===== config.mk =====
export PLATFORM = ihp-sg13g2
export DESIGN_NAME = display_scan
export DESIGN_NICKNAME = d
export VERILOG_FILES = /design/src/rtl/display_scan.sv
export SDC_FILE = /design/constraint.sdc
export NUM_CORES = 1
export LEC_CHECK = 0
export BUFFER_PORTS_ARGS = -buffer_cell sg13g2_buf_2
export CAP_MARGIN = 20
export CORE_MARGIN = 25
export CORE_UTILIZATION = 50
export CTS_BUF_LIST = sg13g2_buf_8
export DETAILED_ROUTE_END_ITERATION = 10
export PLACE_DENSITY = 0.81
export REMOVE_ABC_BUFFERS = 1
export SYNTH_ARGS = -nofsm -noshare
export SYNTH_HDL_FRONTEND = slang
export SYNTH_SLANG_ARGS = --single-unit

===== constraint.sdc =====
create_clock -name clk -period 1.5 [get_ports clk]
set_clock_uncertainty 0.2 [all_clocks]
set_input_delay 0 -clock clk [delete_from_list [all_inputs] [get_ports clk]]
set_output_delay 0 -clock clk [all_outputs]
set_load 0.1 [all_outputs]

===== src/rtl/display_scan.sv =====
// Two-digit multiplexed 7-segment scanner with shadow/active pattern buffering.
// Optional leading-zero blanking of the tens digit: define DISPLAY_SCAN_LZB_EN.
module display_scan #(
   parameter int DIV = 50000,
   parameter int GAP = 500
) (
   input  logic       clk,
   input  logic       rst_n,
   input  logic [6:0] seg_tens,
   input  logic [6:0] seg_ones,
   input  logic       load,
   output logic [6:0] seg,
   output logic [1:0] an,
   output logic       frame
);

   localparam int MAXC = (DIV > GAP) ? DIV : GAP;
   localparam int CW   = (MAXC > 1) ? $clog2(MAXC) : 1;
   localparam logic [CW-1:0] DIV_LAST = CW'(DIV - 1);
   localparam logic [CW-1:0] GAP_LAST = CW'(GAP - 1);
   localparam logic [6:0]    BLANK    = 7'b1111111;

   typedef enum logic [1:0] {
      SHOW_ONES = 2'd0,
      GAP1      = 2'd1,
      SHOW_TENS = 2'd2,
      GAP0      = 2'd3
   } state_t;

   state_t        state_reg, state_next;
   logic [CW-1:0] cnt_reg, cnt_next;
   logic [6:0]    sh_tens_reg, sh_ones_reg;
   logic [6:0]    ac_tens_reg, ac_ones_reg;
   logic          last_cnt;

   always_ff @(posedge clk or negedge rst_n) begin
      if (!rst_n) begin
         state_reg   <= SHOW_ONES;
         cnt_reg     <= '0;
         sh_tens_reg <= BLANK;
         sh_ones_reg <= BLANK;
         ac_tens_reg <= BLANK;
         ac_ones_reg <= BLANK;
      end else begin
         state_reg <= state_next;
         cnt_reg   <= cnt_next;
         if (load) begin
            sh_tens_reg <= seg_tens;
            sh_ones_reg <= seg_ones;
         end
         // Active pair takes the pre-load shadow value at the frame boundary.
         if (state_reg == GAP0 && last_cnt) begin
            ac_tens_reg <= sh_tens_reg;
            ac_ones_reg <= sh_ones_reg;
         end
      end
   end

   always_comb begin
      state_next = state_reg;
      cnt_next   = cnt_reg + CW'(1);
      if (state_reg == SHOW_ONES || state_reg == SHOW_TENS)
         last_cnt = (cnt_reg == DIV_LAST);
      else
         last_cnt = (cnt_reg == GAP_LAST);
      if (last_cnt) begin
         cnt_next = '0;
         case (state_reg)
            SHOW_ONES: state_next = GAP1;
            GAP1:      state_next = SHOW_TENS;
            SHOW_TENS: state_next = GAP0;
            default:   state_next = SHOW_ONES;
         endcase
      end
   end

   always_comb begin
      an    = 2'b11;
      seg   = BLANK;
      frame = (state_reg == GAP0) && (cnt_reg == GAP_LAST);
      case (state_reg)
         SHOW_ONES: begin
            an  = 2'b10;
            seg = ac_ones_reg;
         end
         SHOW_TENS: begin
`ifdef DISPLAY_SCAN_LZB_EN
            if (ac_tens_reg != 7'b1000000) begin
               an  = 2'b01;
               seg = ac_tens_reg;
            end
`else
            an  = 2'b01;
            seg = ac_tens_reg;
`endif
         end
         default: begin
            an  = 2'b11;
            seg = BLANK;
         end
      endcase
   end

endmodule

===== ihp-sg13g2_excerpts/config.mk =====
# From ihp-sg13g2/config.mk (excerpt)
# A value set with ?= is a default, which the design's own settings replace.
export DONT_USE_CELLS += \
sg13g2_lgcp_1 \
sg13g2_sighold \
sg13g2_slgcp_1 \
sg13g2_dfrbp_2
export IO_PLACER_V ?= Metal2
export IO_PLACER_H ?= Metal3
export MIN_ROUTING_LAYER    ?= Metal2
export MAX_ROUTING_LAYER    ?= Metal5

===== ihp-sg13g2_excerpts/tech.lef =====
# From ihp-sg13g2/lef/sg13g2_tech.lef (excerpt)
LAYER Metal2
  TYPE ROUTING ;
  DIRECTION VERTICAL ;
  PITCH 0.48 ;
  WIDTH 0.20 ;
END Metal2
LAYER Metal3
  TYPE ROUTING ;
  DIRECTION HORIZONTAL ;
  PITCH 0.42 ;
  WIDTH 0.20 ;
END Metal3
LAYER Metal4
  TYPE ROUTING ;
  DIRECTION VERTICAL ;
  PITCH 0.48 ;
  WIDTH 0.20 ;
END Metal4
LAYER Metal5
  TYPE ROUTING ;
  DIRECTION HORIZONTAL ;
  PITCH 0.42 ;
  WIDTH 0.20 ;
END Metal5
# From ihp-sg13g2/lef/sg13g2_stdcell.lef (excerpt)
SITE CoreSite
  CLASS CORE ;
  SIZE 0.48 BY 3.78 ;
END CoreSite

===== ihp-sg13g2_excerpts/setRC.tcl =====
# From ihp-sg13g2/setRC.tcl (excerpt)
# Resistance in kohm and capacitance in pF, per um of wire. Final timing uses extracted values instead.
set_layer_rc -layer Metal2 -resistance 2.53519E-03 -capacitance 1.69121E-04
set_layer_rc -layer Metal3 -resistance 1.54329E-03 -capacitance 1.82832E-04
set_layer_rc -layer Metal4 -resistance 6.31424E-04 -capacitance 1.66454E-04
set_layer_rc -layer Metal5 -resistance 6.84051E-04 -capacitance 8.57431E-05
set_wire_rc -signal -resistance 2.07259E-03 -capacitance 1.73072E-04
set_wire_rc -clock -resistance 2.48603E-03 -capacitance 1.44812E-04

===== ihp-sg13g2_excerpts/cells.lib =====
/* Excerpt of the cell library that the flow read, with its values unchanged. Cells: for some kinds
   of gate, the type with the most instances after synthesis of run 1. It also covers part of the
   worst setup path after layout of run 1. Delay tables are given for some arcs of that path. Of an
   arc's conditions, only those that set its delay on the path are kept. The other tables are
   samples, cut to their first index points. Everything else is left out. */
/* ihp-sg13g2/lib/sg13g2_stdcell_typ_1p20V_25C.lib */
library (sg13g2_stdcell_typ_1p20V_25C) {
  delay_model : table_lookup;
  capacitive_load_unit (1,pf);
  leakage_power_unit : "1pW";
  time_unit : "1ns";
  voltage_unit : "1V";
  nom_temperature : 25;
  nom_voltage : 1.2;
  operating_conditions (sg13g2_stdcell_typ_1p20V_25C) {
    process : 1;
    temperature : 25;
    voltage : 1.2;
  }
  lu_table_template (TIMING_DELAY_7x7ds1) {
    variable_1 : input_net_transition;
    variable_2 : total_output_net_capacitance;
  }
  power_lut_template (passive_POWER_7x1ds1) {
    variable_1 : input_transition_time;
  }
  cell (sg13g2_and4_1) {
    area : 14.5152;
    pin (X) {
      direction : "output";
      function : "(A*B*C*D)";
      timing () {
        related_pin : "D";
        timing_sense : positive_unate;
        timing_type : combinational;
        cell_rise (TIMING_DELAY_7x7ds1) {
          index_1 ("0.0186, 0.0966, 0.174, 0.3294, 0.6408, 1.263, 2.5074");
          index_2 ("0.001, 0.0234, 0.039, 0.0648, 0.108, 0.18, 0.3");
          values ( \
            "0.139669, 0.222515, 0.268042, 0.340424, 0.460277, 0.659686, 0.992166", \
            "0.167619, 0.250848, 0.296248, 0.368772, 0.488779, 0.688332, 1.02136", \
            "0.188147, 0.272422, 0.317811, 0.390374, 0.51056, 0.710065, 1.04319", \
            "0.219707, 0.306693, 0.352879, 0.425586, 0.545731, 0.74549, 1.07782", \
            "0.266848, 0.358678, 0.406037, 0.478739, 0.599117, 0.799065, 1.13135", \
            "0.328531, 0.433812, 0.482444, 0.556144, 0.67682, 0.876498, 1.209", \
            "0.406744, 0.535035, 0.590055, 0.667628, 0.790693, 0.991839, 1.32368" \
          );
        }
      }
    }
    pin (A) {
      direction : "input";
      capacitance : 0.00236977;
    }
    pin (B) {
      direction : "input";
      capacitance : 0.00249579;
    }
    pin (C) {
      direction : "input";
      capacitance : 0.00249119;
    }
    pin (D) {
      direction : "input";
      capacitance : 0.00249915;
    }
  }
  cell (sg13g2_dfrbpq_1) {
    area : 48.9888;
    cell_leakage_power : 510.516;
    pin (Q) {
      direction : "output";
      function : "IQ";
    }
    pin (CLK) {
      direction : "input";
      capacitance : 0.00276968;
      internal_power () {
        rise_power (passive_POWER_7x1ds1) {
          index_1 ("0.0186, 0.0966, 0.174");
          values ( \
            "0.0110468, 0.0106605, 0.0106869" \
          );
        }
      }
    }
    pin (D) {
      direction : "input";
      capacitance : 0.00141962;
    }
    pin (RESET_B) {
      direction : "input";
      capacitance : 0.00508666;
    }
    ff (IQ,IQN) {
      clear : "RESET_B'";
      clocked_on : "CLK";
      next_state : "D";
    }
  }
  cell (sg13g2_inv_1) {
    area : 5.4432;
    cell_leakage_power : 63.0032;
    pin (Y) {
      direction : "output";
      function : "!(A)";
    }
    pin (A) {
      direction : "input";
      capacitance : 0.00286745;
    }
  }
  cell (sg13g2_mux2_1) {
    area : 18.144;
    cell_leakage_power : 246.339;
    pin (X) {
      direction : "output";
      function : "(!S*A0)+(S*A1)";
    }
    pin (A0) {
      direction : "input";
      capacitance : 0.00278055;
    }
    pin (A1) {
      direction : "input";
      capacitance : 0.00288461;
    }
    pin (S) {
      direction : "input";
      capacitance : 0.00505031;
    }
  }
  cell (sg13g2_mux2_2) {
    area : 19.9584;
    pin (X) {
      direction : "output";
      function : "(!S*A0)+(S*A1)";
      timing () {
        related_pin : "S";
        timing_sense : negative_unate;
        timing_type : combinational;
        when : "(A0 * !A1)";
        cell_fall (TIMING_DELAY_7x7ds1) {
          index_1 ("0.0186, 0.0966, 0.174, 0.3294, 0.6408, 1.263, 2.5074");
          index_2 ("0.001, 0.0468, 0.078, 0.1296, 0.216, 0.36, 0.6");
          values ( \
            "0.15996, 0.238554, 0.27659, 0.335951, 0.43254, 0.592519, 0.858846", \
            "0.193317, 0.272163, 0.310003, 0.369416, 0.466192, 0.626262, 0.892759", \
            "0.214624, 0.293276, 0.331283, 0.390525, 0.48729, 0.647503, 0.913652", \
            "0.245266, 0.323874, 0.36169, 0.42102, 0.517797, 0.677954, 0.944068", \
            "0.28999, 0.36845, 0.406695, 0.465923, 0.56268, 0.722743, 0.98889", \
            "0.352524, 0.431608, 0.469421, 0.528779, 0.62552, 0.785975, 1.05203", \
            "0.437078, 0.517357, 0.555379, 0.61486, 0.71183, 0.872073, 1.13843" \
          );
        }
      }
    }
    pin (A0) {
      direction : "input";
      capacitance : 0.00277208;
    }
    pin (A1) {
      direction : "input";
      capacitance : 0.00287527;
    }
    pin (S) {
      direction : "input";
      capacitance : 0.00504218;
    }
  }
  cell (sg13g2_nand2_1) {
    area : 7.2576;
    cell_leakage_power : 81.2456;
    pin (Y) {
      direction : "output";
      function : "!(A*B)";
    }
    pin (A) {
      direction : "input";
      capacitance : 0.00288593;
    }
    pin (B) {
      direction : "input";
      capacitance : 0.00297812;
    }
  }
  cell (sg13g2_nor3_2) {
    area : 16.3296;
    pin (Y) {
      direction : "output";
      function : "!(A+B+C)";
      timing () {
        related_pin : "B";
        timing_sense : negative_unate;
        timing_type : combinational;
        cell_rise (TIMING_DELAY_7x7ds1) {
          index_1 ("0.0186, 0.0966, 0.174, 0.3294, 0.6408, 1.263, 2.5074");
          index_2 ("0.001, 0.0468, 0.078, 0.1296, 0.216, 0.36, 0.6");
          values ( \
            "0.0646975, 0.269395, 0.406645, 0.633352, 1.01275, 1.64505, 2.69874", \
            "0.0892436, 0.298488, 0.43628, 0.663492, 1.04352, 1.67575, 2.72967", \
            "0.103805, 0.324675, 0.46273, 0.689967, 1.07028, 1.70316, 2.75697", \
            "0.121817, 0.374676, 0.516109, 0.744561, 1.12484, 1.75806, 2.81241", \
            "0.144463, 0.459076, 0.61494, 0.853322, 1.23753, 1.87139, 2.92623", \
            "0.178861, 0.584793, 0.771326, 1.04058, 1.44919, 2.09473, 3.1501", \
            "0.233236, 0.762208, 1.00207, 1.33103, 1.8054, 2.50736, 3.5984" \
          );
        }
      }
    }
    pin (A) {
      direction : "input";
      capacitance : 0.00575969;
    }
    pin (B) {
      direction : "input";
      capacitance : 0.0057518;
    }
    pin (C) {
      direction : "input";
      capacitance : 0.00557185;
    }
  }
}

======== Cells and area after synthesis of run 1, for the excerpt's cell types ========
cells by type
  cell                           number  total area (µm²)
  dfrbpq_1                       46      2,253.5
  mux2_1                         30      544.3
  inv_1                          19      103.4
  nand2_1                        13      94.3
  mux2_2                         5       99.8
  and4_1                         2       29.0
  nor3_2                         1       16.3
  types not in the excerpt (14)  60      649.6
  all cells                      176     3,790.3

======== Worst setup path after layout of run 1, arc by arc ========
Loads are pin plus wire capacitance. Wire resistance can move a delay away from a plain table lookup.
launch
  kind .................................... register -> register
  clock arrival at the launching flip-flop .. 0.1689 ns
arcs
  cell      timing arc  edges         wire delay to the input (ns)  slew at the input (ns)  fanout  output load (pF)  arc delay (ns)
  dfrbpq_1  CLK -> Q    rise -> rise  0.0000                        0.0270                  2       0.0080            0.1807
  and4_1    D -> X      rise -> rise  0.0001                        0.0424                  3       0.0187            0.2134
  nand4_1   A -> Y      rise -> fall  0.0004                        0.0985                  2       0.0110            0.1666
  nor3_2    B -> Y      fall -> rise  0.0001                        0.1564                  3       0.0111            0.1487
  buf_2     A -> X      rise -> rise  0.0002                        0.1144                  8       0.0519            0.1773
  mux2_2    S -> X      rise -> fall  0.0011                        0.1128                  1       0.0064            0.2071
end of the path
  arrival ................................. 1.2645 ns
  required time ........................... 1.3508 ns
  setup slack ............................. 0.0863 ns

==> metrics.cfg, run 1 <==
[clocking]
cts_tree = built
clk_path_buf_depth = 2
clkTransAtPathRegs_ps = 30
clock_sinks = 46
insertion_delay_ps = 170
cts-buffers-inserted = 9
cts_max_level = 3
clock-root-buffer = buf_8

[sta]
fmax_ghz = 0.707
slew_violations = 0
min_period_ps = 1410
setup_viol = 0
hold_viol = 0
tns_ps = 0
slew_headroom_pct = 90.9
fin_crit_sh_pct = 94.2
whs_ps = 101
rsz0062_at_grt = false
worstMarginPinSlew_ps = 229
drv_fanout = 0

[job]
drv.max_cap_violation_count = 0

[global_routing]
grt_use_total_pct = 5.15
overflow = 0
grt_pass1_wl_um = 10900
grt_max_degree = 9
grt_pass1_vias = 1589
antenna_found_initial = 0

[setup_path]
critPathBufInv = 1
worst_setup_path_start_kind = register
path_cells = and4_1 > nand4_1 > nor3_2 > buf_2 > mux2_2
cp_max_fo = 8
slowest_stage = and4_1
critPathKind = register to register
critical_path.top_delay_family = simple AND/OR/NAND/NOR gates
required_ps = 1350
cp-end-kind = register
crit_path_max_incr_delay_ps = 210
worstPathArrival_ps = 1260

[synth]
netlist_area_um2 = 3790
synth_seq_area_share_pct = 59.5
postSynthCellCount = 176
yosys_warnings = 1
post_synth.cell_area_avg_um2 = 21.5
synth_cell_types = 21
synth_ff_type = dfrbpq_1
synth_seq_cells = 46

[final_layout]
largest_reg_flops = 16
num_antenna_cells = 0
syn_to_final_growth_pct = 25.5
drive_gt1_share_pct = 18.5
nNetsFinal = 271

[routing]
wl_per_cell_um = 27.0
drt_first_pass_iters = 4
wl_um = 6860
drtIter0Drc = 79
vias = 1499
drc = 0
viasPerCell = 5.90
ant_nets = 0

[die]
tap_cells = 0
die_area_um2 = 18800
start_util_pct = 52.8
pin_count = 27
num_rows = 22
fp.dieW_um = 137
fp.dieH_um = 137
core_area_um2 = 7190

[power]
power_mw = 2.54
p_leak_nw = 190
p_per_area_nw_per_um2 = 535
ir_worst_vdd_mv = 4.84

[hold_path]
hold_class = register to register

[placed_design]
io_buffers = 26
gp_congestion = 0.511
dp_hpwl_um = 4380

[status]
outcome = completed

-- metal layers --
layer   wire (um)  up-vias  GRT usage [%]
Metal1          -      794              -
Metal2       4100      693           13.4
Metal5          0        -              0
Metal4         41        0              0
Metal3       2720       12           7.81
-- synthesized netlist by cell type, drive strengths merged, types with 4 or more instances --
cell type	number	area, um^2
mux2	35	644
nor2	5	36.3
dfrbpq	46	2250
nand3	4	36.3
xnor2	9	131
inv	19	103
buf	7	67.1
a21oi	9	81.6
xor2	7	102
nand2	13	94.3
nor4	4	43.5
nand4	7	76.2
-- repair_timing --
item,in CTS,in global routing
pin swaps,2,1
setup buffers,2,1
setup endpoints to repair,11,11
endpoints found under the hold margin,20,0
gates resized for setup,2,2
gates cloned,0,0
hold buffers,21,0
-- final cells by class --
type                    instances  area, um^2
inverters                      19         103
flip-flops and latches         46        2250
clock inverters                 2        10.9
fillers                       317        2430
clock buffers                   9         212
multi-input cells             104        1380
repair buffers                 74         798
-- logic make-up (layout without fill, tap and decap cells) --
logic type | Yosys count | in the layout | share of synthesized area, %
and+or+nand+nor | 43 | 43 | 10.5
buffers and inverters | 26 | 104 | 4.50
DFF | 46 | 46 | 59.5
muxes | 35 | 35 | 17.0
xor gates and xnor gates | 16 | 16 | 6.13
AOI/OAI and AO/OA | 10 | 10 | 2.39
-- cell usage in the layout, fill, tap and decap left out, drive strengths merged, types with 3 or more instances in the layout --
master	n
nand3	4
dlygate4sd3	21
dfrbpq	46
a21oi	9
buf	62
nor4	4
nand4	7
nor2	5
inv	21
nand2	13
xor2	7
nor3	3
xnor2	9
mux2	35
-- stage by stage --
step	area, um^2	util [%]	worst slack (ps)	cells
finish	4760	66.2	86.3	254
global route	4760	66.2	16.1	254
CTS	4730	65.8	26.5	253
detailed placement	4140	57.6	27.8	219
global placement	4140	57.6	72.4	219
floorplan	3720	-	-593	169
-- final timing paths --
path | start | endpoint | slack [ps] | cells after the start
max reg2reg | cnt_reg[7] | ac_ones_reg[0] | 90 | 5
min in group asynchronous | rst_n | sh_ones_reg[3] | 240 | 2
min | cnt_reg[12] | cnt_reg[12] | 100 | 1
max | cnt_reg[7] | ac_ones_reg[0] | 90 | 5
min reg2reg | cnt_reg[12] | cnt_reg[12] | 100 | 1
max in group asynchronous | rst_n | cnt_reg[11] | 400 | 4
-- report_power, final --
part	total (mW)	internal (mW)	switching, mW
logic	0.114	0.0748	0.0394
clock network	0.733	0.444	0.288
registers	1.70	1.68	0.0155
(Power assumes the default switching activity.)
==> inputs of run 2 (changes only) <==
--- a/config.mk
+++ b/config.mk
@@ -12,7 +12,6 @@
 export CTS_BUF_LIST = sg13g2_buf_8
 export DETAILED_ROUTE_END_ITERATION = 10
 export PLACE_DENSITY = 0.81
-export REMOVE_ABC_BUFFERS = 1
 export SYNTH_ARGS = -nofsm -noshare
 export SYNTH_HDL_FRONTEND = slang
 export SYNTH_SLANG_ARGS = --single-unit
==> metrics.cfg, run 2 (synthesis results as in run 1) <==
[sta]
drv_fanout = 0  ; unchanged
min_period_ps = 1390  ; -20.1 ps
hold_viol = 0  ; unchanged
slew_violations = 0  ; unchanged
slew_headroom_pct = 90.9  ; about the same
setup_viol = 0  ; unchanged
fmax_ghz = 0.718  ; +1.4%
worstMarginPinSlew_ps = 227  ; -2.00 ps
tns_ps = 0  ; unchanged
layout_setup_ws_ps = 106  ; +20.1 ps
rsz0062_at_grt = false
fin_crit_sh_pct = 92.9  ; -1.3 points

[power]
p_leak_nw = 187  ; -1.5%
p_per_area_nw_per_um2 = 536  ; +0.24%
ir_worst_vdd_mv = 4.36  ; -9.8%

[die]
tap_cells = 0  ; unchanged
start_util_pct = 52.8  ; unchanged
fp.dieH_um = 137  ; unchanged
pin_count = 27  ; unchanged
num_rows = 22  ; unchanged
fp.dieW_um = 137  ; unchanged
core_area_um2 = 7190  ; unchanged
die_area_um2 = 18800  ; unchanged

[setup_path]
required_ps = 1350  ; about the same
reg2reg_slack_ps = 110  ; +20 ps
critPathKind = register to register
crit_end = ac_ones_reg[1]
crit_path_max_incr_delay_ps = 220  ; about the same
path_cells = and4_1 > nand4_1 > nor3_2 > buf_4 > mux2_2
cp-end-kind = register
cp_max_fo = 8  ; unchanged
timing.rr.start = cnt_reg[7]
slowest_stage = and4_1
r2r_cells = 5  ; unchanged
cp-startpoint = cnt_reg[7]
worst_setup_path_start_kind = register
worstPathArrival_ps = 1250  ; about the same
rr_endpoint = ac_ones_reg[1]

[status]
outcome = completed

[clocking]
clkTransAtPathRegs_ps = 30  ; about the same
clk_path_buf_depth = 2  ; unchanged
clock-root-buffer = buf_8
cts-buffers-inserted = 9  ; unchanged
clock_sinks = 46  ; unchanged
cts_tree = built
insertion_delay_ps = 170  ; about the same
cts_max_level = 3  ; unchanged

[global_routing]
grt.busiest_layer = Metal2
grt_use_metal4_pct = 0  ; unchanged
overflow = 0  ; unchanged
grt_max_degree = 9  ; unchanged
antenna_found_initial = 0  ; unchanged
metal3_usage_pct = 7.35  ; -0.46 points
use_metal2_pct = 11.9  ; -1.5 points
grt_pass1_vias = 1579  ; -0.63%
grt_use_total_pct = 4.69  ; -0.46 points
grt_pass1_wl_um = 10000  ; -8.4%

[placed_design]
io_buffers = 26  ; unchanged
dp_hpwl_um = 4300  ; -1.9%
gp_congestion = 0.510  ; -0.25%
post-place-ws_ps = 49.3  ; +21.6 ps

[routing]
drt_first_pass_iters = 4  ; unchanged
ant_nets = 0  ; unchanged
drc = 0  ; unchanged
drtIter0Drc = 57  ; -28%
viasPerCell = 5.62  ; -4.7%
wl_um = 6030  ; -12%
vias = 1445  ; -3.6%
wl_per_cell_um = 23.5  ; -13%

[hold_path]
hold_class = register to register

[final_layout]
num_antenna_cells = 0  ; unchanged
layout_commonest_cell = dfrbpq_1
syn_to_final_growth_pct = 26.2
largest_reg_flops = 16  ; unchanged
drive_gt1_share_pct = 17.5  ; -0.99 points
final_cell_mix = dfrbpq_1 (45), mux2_1 (30), buf_2 (27)
nNetsFinal = 269  ; -0.74%

[synth]
syn_nets = 193

[job]
drv.max_cap_violation_count = 0  ; unchanged

-- run 2: cell types whose count changed in the layout (fill, tap and decap cells not counted) --
cell      previous run  this run
buf_16               0         1
buf_2               30        27
buf_4                0         1
buf_8               10         9
dfrbpq_1            46        45
dfrbpq_2             0         1
inv_1               21        26
nor4_1               3         4
nor4_2               1         0
-- run 2: area by class of cell --
| cell class | instances | area, um^2 |
|---|---|---|
| Fill cell | 322 | 2400 |
| Sequential cell | 46 | 2260 |
| Multi-Input combinational cell | 104 | 1370 |
| Timing Repair Buffer | 72 | 807 |
| Clock buffer | 9 | 212 |
| Inverter | 19 | 103 |
| Clock inverter | 7 | 38.1 |
-- run 2: power by group --
group / switching [mW] / internal (mW)
clock network: 0.306 / 0.455
registers: 0.0124 / 1.68
logic: 0.0355 / 0.0745
total: 0.354 / 2.21
-- run 2: layer usage --
layer	vias up	routed length [um]
Metal1	793	-
Metal2	646	3430
Metal3	6	2590
Metal4	0	21
Metal5	-	0
-- run 2: how the worst min path moves through the flow --
stage	from	end	slack [ps]	cells after the start
floorplan	rst_n	ac_ones_reg[0]	-100	0
global placement	seg_ones[5]	sh_ones_reg[5]	10	3
detailed placement	seg_ones[4]	sh_ones_reg[4]	20	3
CTS	cnt_reg[0]	cnt_reg[0]	100	1
global route	cnt_reg[0]	cnt_reg[0]	110	1
finish	cnt_reg[12]	cnt_reg[12]	100	1
-- run 2: timing repair --
action | in CTS | in global routing
resized for setup | 0 | 1
setup buffers | 0 | 2
setup endpoints to repair | 0 | 13
hold buffers | 21 | 0
hold endpoints to repair | 28 | 0
-- run 2: metrics by stage --
step | util, % | hold slack [ps] | power, mW | area [um^2] | std cells
after floorplan | - | -103 | 1.74 | 3790 | 176
after detailed placement | 58.0 | 15.6 | 1.78 | 4170 | 218
final | 66.6 | 96.9 | 2.57 | 4780 | 257
after CTS | 66.3 | 98.1 | 2.58 | 4760 | 255
after global routing | 66.6 | 110 | 2.64 | 4780 | 257
after global placement | 58.0 | 13.1 | 1.77 | 4170 | 218
-- run 2: worst max-delay path, delay by kind of cell, from the launching register on --
kind	cells	cell delay, ps
multiplexers	1	190
buffers and inverters	1	170
flip-flops	1	190
AND/OR/NAND/NOR	3	530
==> inputs of run 3 (changes only) <==
--- a/config.mk
+++ b/config.mk
@@ -7,7 +7,6 @@
 export LEC_CHECK = 0
 export BUFFER_PORTS_ARGS = -buffer_cell sg13g2_buf_2
 export CAP_MARGIN = 20
-export CORE_MARGIN = 25
 export CORE_UTILIZATION = 50
 export CTS_BUF_LIST = sg13g2_buf_8
 export DETAILED_ROUTE_END_ITERATION = 10
==> metrics.cfg, run 3 (synthesis results as in run 1) <==
[setup_path]
crit_path_max_incr_delay_ps = 210  ; about the same
slowest_stage = and4_1
cp-end-kind = register
required_ps = 1350  ; about the same
worstPathArrival_ps = 1260  ; about the same
cp_max_fo = 6  ; -2
critPathBufInv = 1  ; unchanged
critical_path.top_delay_family = simple AND/OR/NAND/NOR gates
worst_setup_path_start_kind = register
path_cells = and4_1 > nand4_1 > nor3_2 > buf_2 > mux2_2
critPathKind = register to register

[routing]
viasPerCell = 5.76  ; +2.4%
wl_um = 6260  ; +3.8%
drtIter0Drc = 46  ; -19%
wl_per_cell_um = 24.6  ; +4.6%
drc = 0  ; unchanged
ant_nets = 0  ; unchanged
vias = 1468  ; +1.6%
drt_first_pass_iters = 4  ; unchanged

[global_routing]
overflow = 0  ; unchanged
grt_use_total_pct = 6.44  ; +1.7 points
grt_pass1_vias = 1589  ; +0.63%
grt_pass1_wl_um = 10300  ; +2.9%
grt_max_degree = 9  ; unchanged
antenna_found_initial = 0  ; unchanged

[die]
die_area_um2 = 14900  ; -21%
num_rows = 22  ; unchanged
start_util_pct = 52.8  ; unchanged
tap_cells = 0  ; unchanged
fp.dieW_um = 122  ; -11%
fp.dieH_um = 122  ; -11%
core_area_um2 = 7190  ; unchanged
pin_count = 27  ; unchanged

[placed_design]
place_area_um2 = 4170  ; unchanged
gp_congestion = 0.527  ; +3.3%
dp_hpwl_um = 4190  ; -2.7%
io_buffers = 26  ; unchanged

[sta]
fin_crit_sh_pct = 94.0  ; +1.1 points
slew_violations = 0  ; unchanged
drv_fanout = 0  ; unchanged
fmax_ghz = 0.709  ; -1.1%
min_period_ps = 1410  ; +16.0 ps
worstMarginPinSlew_ps = 237  ; +9.15 ps
hold_viol = 0  ; unchanged
setup_viol = 0  ; unchanged
whs_ps = 95.4  ; -1.43 ps
slew_headroom_pct = 90.6  ; -0.37 points

[clocking]
clk_path_buf_depth = 2  ; unchanged
cts-buffers-inserted = 9  ; unchanged
clock_sinks = 46  ; unchanged
cts_tree = built
clock-root-buffer = buf_8
cts_max_level = 3  ; unchanged
clkTransAtPathRegs_ps = 30  ; about the same
insertion_delay_ps = 170  ; about the same

[power]
combPwrFrac_pct = 4.4  ; about the same
intPower_mw = 2.21  ; about the same
ir_worst_vdd_mv = 6.70  ; +53%
swShare_pct = 14.1  ; +0.31 points
pwr-share-seq_pct = 65.8  ; -0.2 points
switchingPower_mw = 0.363  ; +2.6%
power_frac_clock_pct = 29.8  ; about the same
p_leak_nw = 188  ; +0.67%
p_per_area_nw_per_um2 = 538  ; +0.36%

[final_layout]
layout_commonest_cell = dfrbpq_1
final_area_um2 = 4780  ; unchanged
largest_reg_flops = 16  ; unchanged
drive_gt1_share_pct = 18.4  ; +0.92 points
nNetsFinal = 267  ; -0.74%
final_cell_mix = dfrbpq_1 (45), mux2_1 (30), buf_2 (27)
syn_to_final_growth_pct = 26.2  ; unchanged
num_antenna_cells = 0  ; unchanged
fillCellCount = 319  ; -0.93%

[hold_path]
hold_class = register to register

[status]
outcome = completed

[synth]
syn_nets = 193  ; unchanged

[job]
drv.max_cap_violation_count = 0  ; unchanged

run 3: cell types whose count changed in the layout (fill, tap and decap cells not counted):
cell,previous run,this run
buf_1,22,20
nand2_1,13,12
nand2_2,0,1
nor4_1,4,3
nor4_2,0,1
run 3: routing by layer:
layer | up-vias | wire length, um | global-route usage, %
Metal1 | 789 | - | -
Metal3 | 26 | 2420 | 9.16
Metal4 | 0 | 109 | 0
Metal5 | - | 0 | 0
Metal2 | 653 | 3740 | 17.6
run 3: worst reg2reg max path, stage delays in order, from the launching register on:
cell	delay, ps
dfrbpq_1	180
and4_1	210
nand4_1	160
nor3_2	170
buf_2	170
mux2_2	200
run 3: power groups by stage:
| stage | sequential, mW | combinational, mW | clock [mW] |
|---|---|---|---|
| finish | 1.70 | 0.112 | 0.767 |
| global route | 1.70 | 0.121 | 0.825 |
| CTS | 1.69 | 0.108 | 0.780 |
| detailed placement | 1.71 | 0.0665 | 0 |
| global placement | 1.71 | 0.0646 | 0 |
| floorplan | 1.70 | 0.0315 | 0 |
run 3: layout make-up:
| type | count | area, um^2 | share of cell area, % |
|---|---|---|---|
| sequential | 46 | 2260 | 47.2 |
| clock buffer | 9 | 212 | 4.44 |
| inverter | 19 | 103 | 2.16 |
| timing repair buffer | 70 | 793 | 16.6 |
| multi-input combinational | 104 | 1380 | 28.9 |
| clock inverter | 7 | 38.1 | 0.797 |
run 3: final timing paths:
path	endpoint	depth (start not counted)	from	slack, ps
min in group asynchronous	sh_tens_reg[3]	2	rst_n	240
max in group asynchronous	cnt_reg[10]	4	rst_n	420
setup reg to reg	ac_tens_reg[6]	5	cnt_reg[7]	90
setup / recovery	ac_tens_reg[6]	5	cnt_reg[7]	90
hold reg to reg	cnt_reg[0]	1	cnt_reg[0]	100
hold / removal	cnt_reg[0]	1	cnt_reg[0]	100
run 3: metrics by stage:
step	std cells	power, mW	TNS, ps	util, %	setup slack, ps
finish	255	2.57	0	66.6	90.4
global route	255	2.64	-0.450	66.6	-0.450
CTS	255	2.58	0	66.3	3.75
detailed placement	218	1.78	0	58.0	40.9
global placement	218	1.77	0	58.0	81.2
floorplan	176	1.74	0	-	9.93
run 3: timing repair:
action,in CTS,in global routing
endpoints found under the setup margin,0,14
setup buffers,0,0
hold buffers,21,0
hold endpoints to repair,19,0
gates resized for setup,0,3
